`src/rtl/shift_seq_pkg.sv`:
```
// shift_seq_pkg: opcodes, FSM states and command-word sizing shared by the shift command sequencer
package shift_seq_pkg;
  typedef enum logic [1:0] {OP_HOLD = 2'b00, OP_LOAD = 2'b01, OP_SHR = 2'b10, OP_SHL = 2'b11} op_e;
  typedef enum logic {ST_IDLE = 1'b0, ST_EXEC = 1'b1} state_e;
  function automatic int cmd_w(input int width, input int cnt_w);
    return 2 + width + 1 + cnt_w;
  endfunction
  localparam int CMD_W = cmd_w(8, 4);
endpackage

```
`src/rtl/cmd_fifo.sv`:
```
// cmd_fifo: synchronous FIFO, wrap-bit pointers
// ports: clock, reset_n (sync, active-low), push/wdata, pop/rdata, full, empty
module cmd_fifo #(
  parameter int W = 15,
  parameter int DEPTH = 4
) (
  input  logic         clock,
  input  logic         reset_n,
  input  logic         push,
  input  logic [W-1:0] wdata,
  input  logic         pop,
  output logic [W-1:0] rdata,
  output logic         full,
  output logic         empty
);
  localparam int AW = $clog2(DEPTH);
  logic [W-1:0] mem [DEPTH];
  logic [AW:0] wp, rp;
  assign empty = wp == rp;
  assign full = wp == {~rp[AW], rp[AW-1:0]};
  assign rdata = mem[rp[AW-1:0]];
  always_ff @(posedge clock) begin
    if (!reset_n) begin
      wp <= '0;
      rp <= '0;
    end else begin
      if (push && !full) wp <= wp + 1'b1;
      if (pop && !empty) rp <= rp + 1'b1;
    end
  end
  always_ff @(posedge clock) if (push && !full) mem[wp[AW-1:0]] <= wdata;
endmodule

```
`src/rtl/shift_cmd_sequencer.sv`:
```
// shift_cmd_sequencer: queues shift-register ops and drives d/l/sh/shl/si cycle by cycle
// ports: clock, reset_n (sync, active-low); cmd_valid/cmd_ready/cmd_op/cmd_data/cmd_si/cmd_count in;
//        d, l, sh, shl, si registered strobes; done pulse in last cycle; busy; shadow = predicted register
module shift_cmd_sequencer import shift_seq_pkg::*; #(
  parameter int WIDTH = 8,
  parameter int DEPTH = 4,
  parameter int CNT_W = 4
) (
  input  logic             clock,
  input  logic             reset_n,
  input  logic             cmd_valid,
  output logic             cmd_ready,
  input  logic [1:0]       cmd_op,
  input  logic [WIDTH-1:0] cmd_data,
  input  logic             cmd_si,
  input  logic [CNT_W-1:0] cmd_count,
  output logic [WIDTH-1:0] d,
  output logic             l,
  output logic             sh,
  output logic             shl,
  output logic             si,
  output logic             done,
  output logic             busy,
  output logic [WIDTH-1:0] shadow
);
  localparam int CW = cmd_w(WIDTH, CNT_W);
  state_e state, state_n;
  logic [CNT_W-1:0] remaining;
  logic [CW-1:0] rdata;
  logic full, empty, last, take;
  logic [1:0] f_op;
  logic [WIDTH-1:0] f_data;
  logic f_si;
  logic [CNT_W-1:0] f_count;
  cmd_fifo #(.W(CW), .DEPTH(DEPTH)) u_fifo (
    .clock(clock),
    .reset_n(reset_n),
    .push(cmd_valid && cmd_ready),
    .wdata({cmd_op, cmd_data, cmd_si, cmd_count}),
    .pop(take),
    .rdata(rdata),
    .full(full),
    .empty(empty)
  );
  assign {f_op, f_data, f_si, f_count} = rdata;
  assign cmd_ready = !full && reset_n;
  assign busy = state == ST_EXEC || !empty;
  assign done = last;
  always_ff @(posedge clock) state <= !reset_n ? ST_IDLE : state_n;
  // take: pop the next command, either from idle or chained straight after a finishing one
  always_comb begin
    last = state == ST_EXEC && remaining == '0;
    take = !empty && (state == ST_IDLE || last);
    state_n = take ? ST_EXEC : last ? ST_IDLE : state;
  end
  always_ff @(posedge clock) begin
    if (!reset_n) begin
      remaining <= '0;
      d <= '0;
      si <= 1'b0;
      l <= 1'b0;
      sh <= 1'b0;
      shl <= 1'b0;
      shadow <= '0;
    end else begin
      remaining <= take ? f_count : remaining != '0 ? remaining - 1'b1 : remaining;
      l <= take ? f_op == OP_LOAD : l && !last;
      sh <= take ? f_op == OP_SHR : sh && !last;
      shl <= take ? f_op == OP_SHL : shl && !last;
      d <= take && f_op == OP_LOAD ? f_data : d;
      si <= take && (f_op == OP_SHR || f_op == OP_SHL) ? f_si : si;
      // mirrors what shift_register does with the strobes it samples on this edge
      shadow <= l ? d : sh ? {si, shadow[WIDTH-1:1]} : shl ? {shadow[WIDTH-2:0], si} : shadow;
    end
  end
endmodule

```
`config.mk`:
```
export PLATFORM = asap7
export DESIGN_NAME = shift_cmd_sequencer
export DESIGN_NICKNAME = d
export VERILOG_FILES = /design/src/rtl/shift_seq_pkg.sv /design/src/rtl/cmd_fifo.sv /design/src/rtl/shift_cmd_sequencer.sv
export SDC_FILE = /design/constraint.sdc
export NUM_CORES = 1
export LEC_CHECK = 0
export BUFFER_PORTS_ARGS = -buffer_cell BUFx2_ASAP7_75t_R
export CAP_MARGIN = 10
export CORE_MARGIN = 1
export CORE_UTILIZATION = 40
export CORNER = WC
export CTS_BUF_LIST = BUFx8_ASAP7_75t_R
export CTS_CLUSTER_SIZE = 8
export DETAILED_ROUTE_END_ITERATION = 7
export GPL_TIMING_DRIVEN = 0
export HOLD_SLACK_MARGIN = 6.0
export SETUP_SLACK_MARGIN = 15.0
export SKIP_CTS_REPAIR_TIMING = 1
export SLEW_MARGIN = 20
export SYNTH_ARGS = -nofsm -noshare
export SYNTH_HDL_FRONTEND = slang
export SYNTH_SLANG_ARGS = --single-unit
```
`constraint.sdc`:
```
# times in ps, capacitances in fF
create_clock -name clock -period 540 [get_ports clock]
set_input_delay 108 -clock clock [delete_from_list [all_inputs] [get_ports clock]]
set_output_delay 108 -clock clock [all_outputs]
set_load 5 [all_outputs]
```
==> impl_metrics.csv, run 1 <==
group,metric,value,unit
status,status,"finished, final reports clean",
cells_and_area,nets,556,
setup_path,worst_ep_required_time,432,ps
power,power_density,10500,nW/um2
yosys,synth_cells,487,
cts,htreeDepth,3,
timing,slew_violations,0,
timing,fin_skew,4.449,ps
detailed_routing,wl_m4,85,um
setup_path,worstPathArrival,393,ps
die,start_util,40.98,%
detailed_routing,vias,4250,
cts,insertion_delay,77,ps
global_route,grt_usage,7.780,%
yosys,synth_compound_area_share,24.73,%
place,dp_slack,38.74,ps
global_route,grt_pass1_wl,2053,um
yosys,syn_avg_cell_area,0.1315,um2
yosys,syn_nets,505,
yosys,yosysTopAreaCell,"DFFHQNx1",
power,peakVddDrop,2.432,mV
cells_and_area,areaGrowthSynthToFinish,11.84,%
place,portBuffers,40,
die,die_area,214.7,um2
die,die_x,14.65,um
timing,fin_crit,501.1,ps
timing,relSlewSlack,52.50,%
flow_run,max-cap-violations,0,
detailed_routing,detail_route.iter0.violations,94,
cts,cts-root-buf,"BUFx8",
yosys,yosysSeqAreaShare,42.35,%
die,pin_count,41,
timing,setup_tns,0,ps
detailed_routing,m2Wirelength,560,um
detailed_routing,vias_per_cell,6.714,
timing,worst_slack,38.86,ps
yosys,yosys.area.top_type_share,42.35,%
cells_and_area,antenna_cells,0,
setup_path,worstSetupEndpointType,"output pin",
detailed_routing,dr.pass1.iters,4,
timing,fin_crit_sh,92.80,%
timing,hold_viol,0,
cts,cts_sinks,93,
place,gp_congestion,0.5717,
detailed_routing,finalWirelength,1312,um
setup_path,criticalPathCategory,"flop to output pin",
yosys,synth_comb_area_leader,"compound AO/OA/AOI/OAI gates",
cts,cts_buffers,9,
cts,cts_buffer_depth,2,
timing,setup_viol,0,
power,p_leak,908.5,nW
yosys,synth_area_leaders,"DFFHQNx1 (42%), NAND2x1 (9.3%), OA211x2 (8.7%)",
cts,clk_pin_slew_worst_paths,25,ps
detailed_routing,ant_nets,0,
global_route,grt_start_max_net_pins,14,
yosys,synth_fa_ha_area_share,0,%
die,rows,46,
cts,cts_tree,"built",
timing,fmax,1995,MHz
detailed_routing,avgRoutedWirePerCell,2.073,um
detailed_routing,m3_wirelength,634,um
setup_path,worstSetupStartpointType,"flop",
timing,hold-worst-slack,69.32,ps
die,chipHeight,14.65,um
setup_path,crit_path_max_fanout,8,
yosys,ys_warn_count,1,
place,dpl.hpwl,945.3,um
detailed_routing,drc,0,
die,core_area,156.3,um2
yosys,synthXorXnorAreaFrac,2.277,%
global_route,overflow,0,
worst_hold_path,hp-class,"input pin to flop",
yosys,synth_seq_cells,93,
timing,tightest_slew,152.0,ps
yosys,synthDistinctLibCells,31,
power,power,0.7522,mW
global_route,grt_pass1_vias,3984,
yosys,synthesis.area,64.04,um2
timing,rsz0062_at_grt,"false",
cells_and_area,drive_gt1_share,38.45,%
yosys,synth-simple-area-share,21.56,%
layer usage:
layer	share of wire, %	GRT usage (%)
M6	0	0
M2	43	17.81
M7	0	0
M4	6.5	2.029
M3	48	15.59
M5	2.4	2.405
state kept, by name, summed over array words and instances, names as in the netlist, named ones only:
register,count
d,8
l,1
remaining,4
sh,1
shadow,8
shl,1
si,1
state,1
u_fifo.mem,60
u_fifo.rp,3
u_fifo.wp,3
worst max-delay path, cell delays in order (launching register included):
cell	delay, ps
DFFHQNx1	79
BUFx4f	42
XOR2x2	47
OR3x1	65
AND2x2	41
BUFx2	41
final cells by class:
| class | instances | area (um2) |
|---|---|---|
| Multi-Input combinational cell | 305 | 31.23 |
| Tap cell | 92 | 2.683 |
| Buffer | 35 | 3.455 |
| Sequential cell | 93 | 27.12 |
| Clock buffer | 9 | 1.575 |
| Timing Repair Buffer | 40 | 2.916 |
| Clock inverter | 5 | 0.2770 |
| Inverter | 54 | 2.362 |
| Fill cell | 782 | 84.65 |
cells in the final DEF (no fill, tap or decap), types with 5 or more instances in the layout:
cell,instances
AO21x1,35
XOR2x2,5
NOR2x1,25
OA211x2,48
OA21x2,35
INVx1,57
BUFx6f,8
AND2x2,24
AND3x1,7
NAND2x1,68
OR4x1,10
OAI21x1,11
BUFx2,59
DFFHQNx1,93
BUFx3,6
OAI22x1,8
BUFx8,9
OR3x1,7
Yosys cell counts:
library cell and count:
OA21x2 35, OR4x1 10, AO31x2 1, XOR2x2 5, AOI211x1 2, OAI22x1 8
XNOR2x2 3, NOR2x1 25, AO21x1 35, NAND2x1 68, AND2x2 24, DFFHQNx1 93
XNOR2x1 1, BUFx12f 1, BUFx6f 8, OA211x2 48, OR3x1 7, BUFx2 19
AND5x1 2, NOR3x1 3, INVx1 54, OA31x2 1, OR2x2 3, AND4x1 2
AND3x1 7, BUFx3 6, AO32x1 1, AOI21x1 2, OAI21x1 11, BUFx4f 1
NAND2x2 1
worst paths after layout:
kind                              startpoint                         end  slack, ps  cells past startpoint
hold / removal                        cmd_si  u_fifo.mem[0][4]$_DFFE_PP_         69                      2
hold reg to reg   u_fifo.mem[0][8]$_DFFE_PP_  u_fifo.mem[0][8]$_DFFE_PP_         79                      1
setup / recovery   u_fifo.wp[1]$_SDFFE_PN0P_                   cmd_ready         39                      5
setup reg to reg                        flop           d[1]$_SDFFE_PN0P_         44                      6
per-stage QoR:
stage	cells	util, %	instance area (um2)
detailed placement	619	44.56	69.63
floorplan	487	-	64.04
global placement	619	44.56	69.63
CTS	633	45.75	71.49
global route	633	45.83	71.62
finish	633	45.83	71.62
where the power goes:
| part | internal, mW | switching, mW |
|---|---|---|
| Combinational | 0.175 | 0.177 |
| Clock | 0.0462 | 0.0514 |
| Sequential | 0.260 | 0.0414 |
kinds of logic (layout without fill, tap and decap cells):
kind of cell,count (synthesis),in the layout
buffers and inverters,89,143
AOI/OAI and AO/OA,144,144
xor gates and xnor gates,9,9
and+or+nand+nor,152,152
DFF,93,93
Note: power is estimated with default switching activity, not from simulation.
==> inputs of run 2 (changes only) <==
--- a/config.mk
+++ b/config.mk
@@ -7,6 +7,8 @@
 export LEC_CHECK = 0
 export BUFFER_PORTS_ARGS = -buffer_cell BUFx2_ASAP7_75t_R
 export CAP_MARGIN = 10
+export CELL_PAD_IN_SITES_DETAIL_PLACEMENT = 0
+export CELL_PAD_IN_SITES_GLOBAL_PLACEMENT = 1
 export CORE_MARGIN = 1
 export CORE_UTILIZATION = 40
 export CORNER = WC
@@ -15,6 +17,7 @@
 export DETAILED_ROUTE_END_ITERATION = 7
 export GPL_TIMING_DRIVEN = 0
 export HOLD_SLACK_MARGIN = 6.0
+export PLACE_DENSITY_LB_ADDON = 0.1
 export SETUP_SLACK_MARGIN = 15.0
 export SKIP_CTS_REPAIR_TIMING = 1
 export SLEW_MARGIN = 20
==> run 2 against run 1 <==
Flip-flop and latch count unchanged. Hold slack got worse by 1.2 ps. Register-to-register slack got worse by 10 ps. Final area increased by 0.37%. Total power increased by 1.4%. Setup slack got worse by 5.3 ps. Non-clock buffer count unchanged. Die area unchanged. Critical path depth increased by 1. Clock skew about the same. Combinational power about the same. Critical path type is now flop to flop. Largest cell class unchanged. Highest routed layer unchanged.
==> impl_metrics.csv, run 2 (synthesis gave the netlist of run 1 again) <==
group,metric,value,unit
status,status,"finished, final reports clean",
cts,cts_buffer_depth,2,
worst_hold_path,hold_depth,2,
place,dpl.hpwl,968.3,um
power,p_leak,913.2,nW
cells_and_area,multi_input_area,31.23,um2
detailed_routing,wl_m4,83,um
cts,insertion_delay,78,ps
timing,hold_viol,0,
timing,fin_skew,4.442,ps
die,die_x,14.65,um
power,power,0.7625,mW
setup_path,criticalPathCategory,"flop to flop",
place,gp_congestion,0.5598,
power,power_density,10610,nW/um2
setup_path,crit_buf_inv,2,
die,pin_count,41,
place,portBuffers,40,
power,power_frac_seq,39.5,%
detailed_routing,m3_wirelength,651,um
cells_and_area,layout.cells.non_filler,635,
power,pwr-share-comb,46.6,%
power,peakVddDrop,2.453,mV
timing,fmax,1975,MHz
timing,setup_viol,0,
die,start_util,40.98,%
setup_path,worstSetupStartpointType,"flop",
global_route,grt_start_max_net_pins,15,
global_route,grt_usage,8.045,%
worst_hold_path,hp-class,"input pin to flop",
cells_and_area,largest_reg_flops,60,
setup_path,cpMaxStageDelayCell,"DFFHQNx1",
global_route,grt_pass1_wl,2100,um
global_route,grt_pass1_vias,3994,
cts,cts-root-buf,"BUFx8",
timing,relSlewSlack,50.19,%
setup_path,cp_top_family,"simple AND/OR/NAND/NOR gates",
detailed_routing,dr.pass1.iters,4,
detailed_routing,drc,0,
place,dpl_cell_area,69.63,um2
cts,cts_tree,"built",
cells_and_area,mostFrequentLayoutCells,"DFFHQNx1 (93), NAND2x1 (68), BUFx2 (59), INVx1 (56), OA211x2 (48)",
detailed_routing,avgRoutedWirePerCell,2.148,um
cells_and_area,nFillCells,853,
cells_and_area,drive_gt1_share,38.86,%
detailed_routing,top_layer_used,"M5",
detailed_routing,detail_route.iter0.violations,109,
cells_and_area,final_common_cell,"DFFHQNx1",
setup_path,crit_path_max_incr_delay,111,ps
timing,fin_crit_sh,93.78,%
timing,fin_crit,506.4,ps
power,p_int,0.4871,mW
cells_and_area,design_area,71.88,um2
setup_path,rr_endpoint,"d[4]$_SDFFE_PN0P_",
detailed_routing,vias,4287,
setup_path,worstPathArrival,582,ps
cts,htreeDepth,3,
detailed_routing,m2Wirelength,594,um
die,chipHeight,14.65,um
setup_path,worstPathCellList,"INVx1 -> OA211x2 -> OR4x1 -> OR4x1 -> OA211x2 -> BUFx6f",
cells_and_area,nets,556,
cts,clk_pin_slew_worst_paths,27,ps
flow_run,max-cap-violations,0,
die,rows,46,
timing,hold-worst-slack,68.15,ps
timing,tightest_slew,159.4,ps
detailed_routing,ant_nets,0,
setup_path,crit_path_max_fanout,7,
die,core_area,156.3,um2
setup_path,path_depth,6,
die,die_area,214.7,um2
setup_path,reg2reg_setup_slack,34,ps
power,p_clk_share,13.9,%
global_route,overflow,0,
cells_and_area,antenna_cells,0,
cts,cts_buffers,9,
timing,slew_violations,0,
cells_and_area,areaGrowthSynthToFinish,12.25,%
detailed_routing,finalWirelength,1364,um
worst_hold_path,min-delay-start,"cmd_data[4]",
timing,setup_tns,0,ps
cells_and_area,register_area,27.12,um2
setup_path,worst_ep_required_time,615,ps
place,dpl.cell_count,619,
power,switchingPower,0.2745,mW
setup_path,worstSetupEndpointType,"flop",
cts,cts_sinks,93,
detailed_routing,vias_per_cell,6.751,
worst_hold_path,hold_path_end,"u_fifo.mem[1][9]$_DFFE_PP_",
timing,rsz0062_at_grt,"false",
setup_path,ff2ff_path_depth,6,
power,p_sw_share,36.00,%
## run 2: changes by cell type in the layout (fill, tap and decap cells not counted), sizes merged
| cell | previous run | this run |
|---|---|---|
| INV | 59 | 60 |
| BUF | 84 | 85 |
## run 2: worst max path at each step
stage                              startpoint  slack, ps                 to
floorplan           u_fifo.rp[0]$_SDFFE_PN0P_        110  d[5]$_SDFFE_PN0P_
global placement                         flop         24  d[2]$_SDFFE_PN0P_
detailed placement                       flop         22  d[4]$_SDFFE_PN0P_
CTS                                      flop         16  d[5]$_SDFFE_PN0P_
global route                             flop         18  d[5]$_SDFFE_PN0P_
finish                                   flop         34  d[4]$_SDFFE_PN0P_
## run 2: stage by stage
stage               setup slack, ps  util [%]
finish                        33.57     46.00
global route                  18.33     46.00
CTS                           16.30     45.91
detailed placement            22.30     44.56
global placement              24.24     44.56
floorplan                     109.7         -
## run 2: metal layers
layer,global-route usage (%),up-vias
M7,0,-
M6,0,0
M5,2.657,0
M4,1.787,31
M3,16.13,163
M2,18.56,2366
M1,-,1727
## run 2: power groups by stage
| stage | Sequential (mW) | Clock, mW | Combinational, mW |
|---|---|---|---|
| final | 0.301 | 0.106 | 0.355 |
| after floorplan | 0.303 | 0 | 0.298 |
| after CTS | 0.302 | 0.108 | 0.355 |
| after global placement | 0.308 | 0 | 0.352 |
| after detailed placement | 0.308 | 0 | 0.353 |
| after global routing | 0.305 | 0.113 | 0.374 |
## run 2: area by class of cell
cell class / count / share of cell area, %
timing repair buffer: 40 / 4.057
buffer: 35 / 4.807
tap: 92 / 3.732
clock buffer: 10 / 2.434
multi-input combinational: 305 / 43.45
clock inverter: 6 / 0.5071
sequential: 93 / 37.73
inverter: 54 / 3.286
## run 2: worst reg2reg max path: cells and delay by family, from the launching register on
kind | cells | stage delay [ps]
buf+inv | 2 | 79
compound gates | 2 | 139
flops | 1 | 111
simple gates | 2 | 174
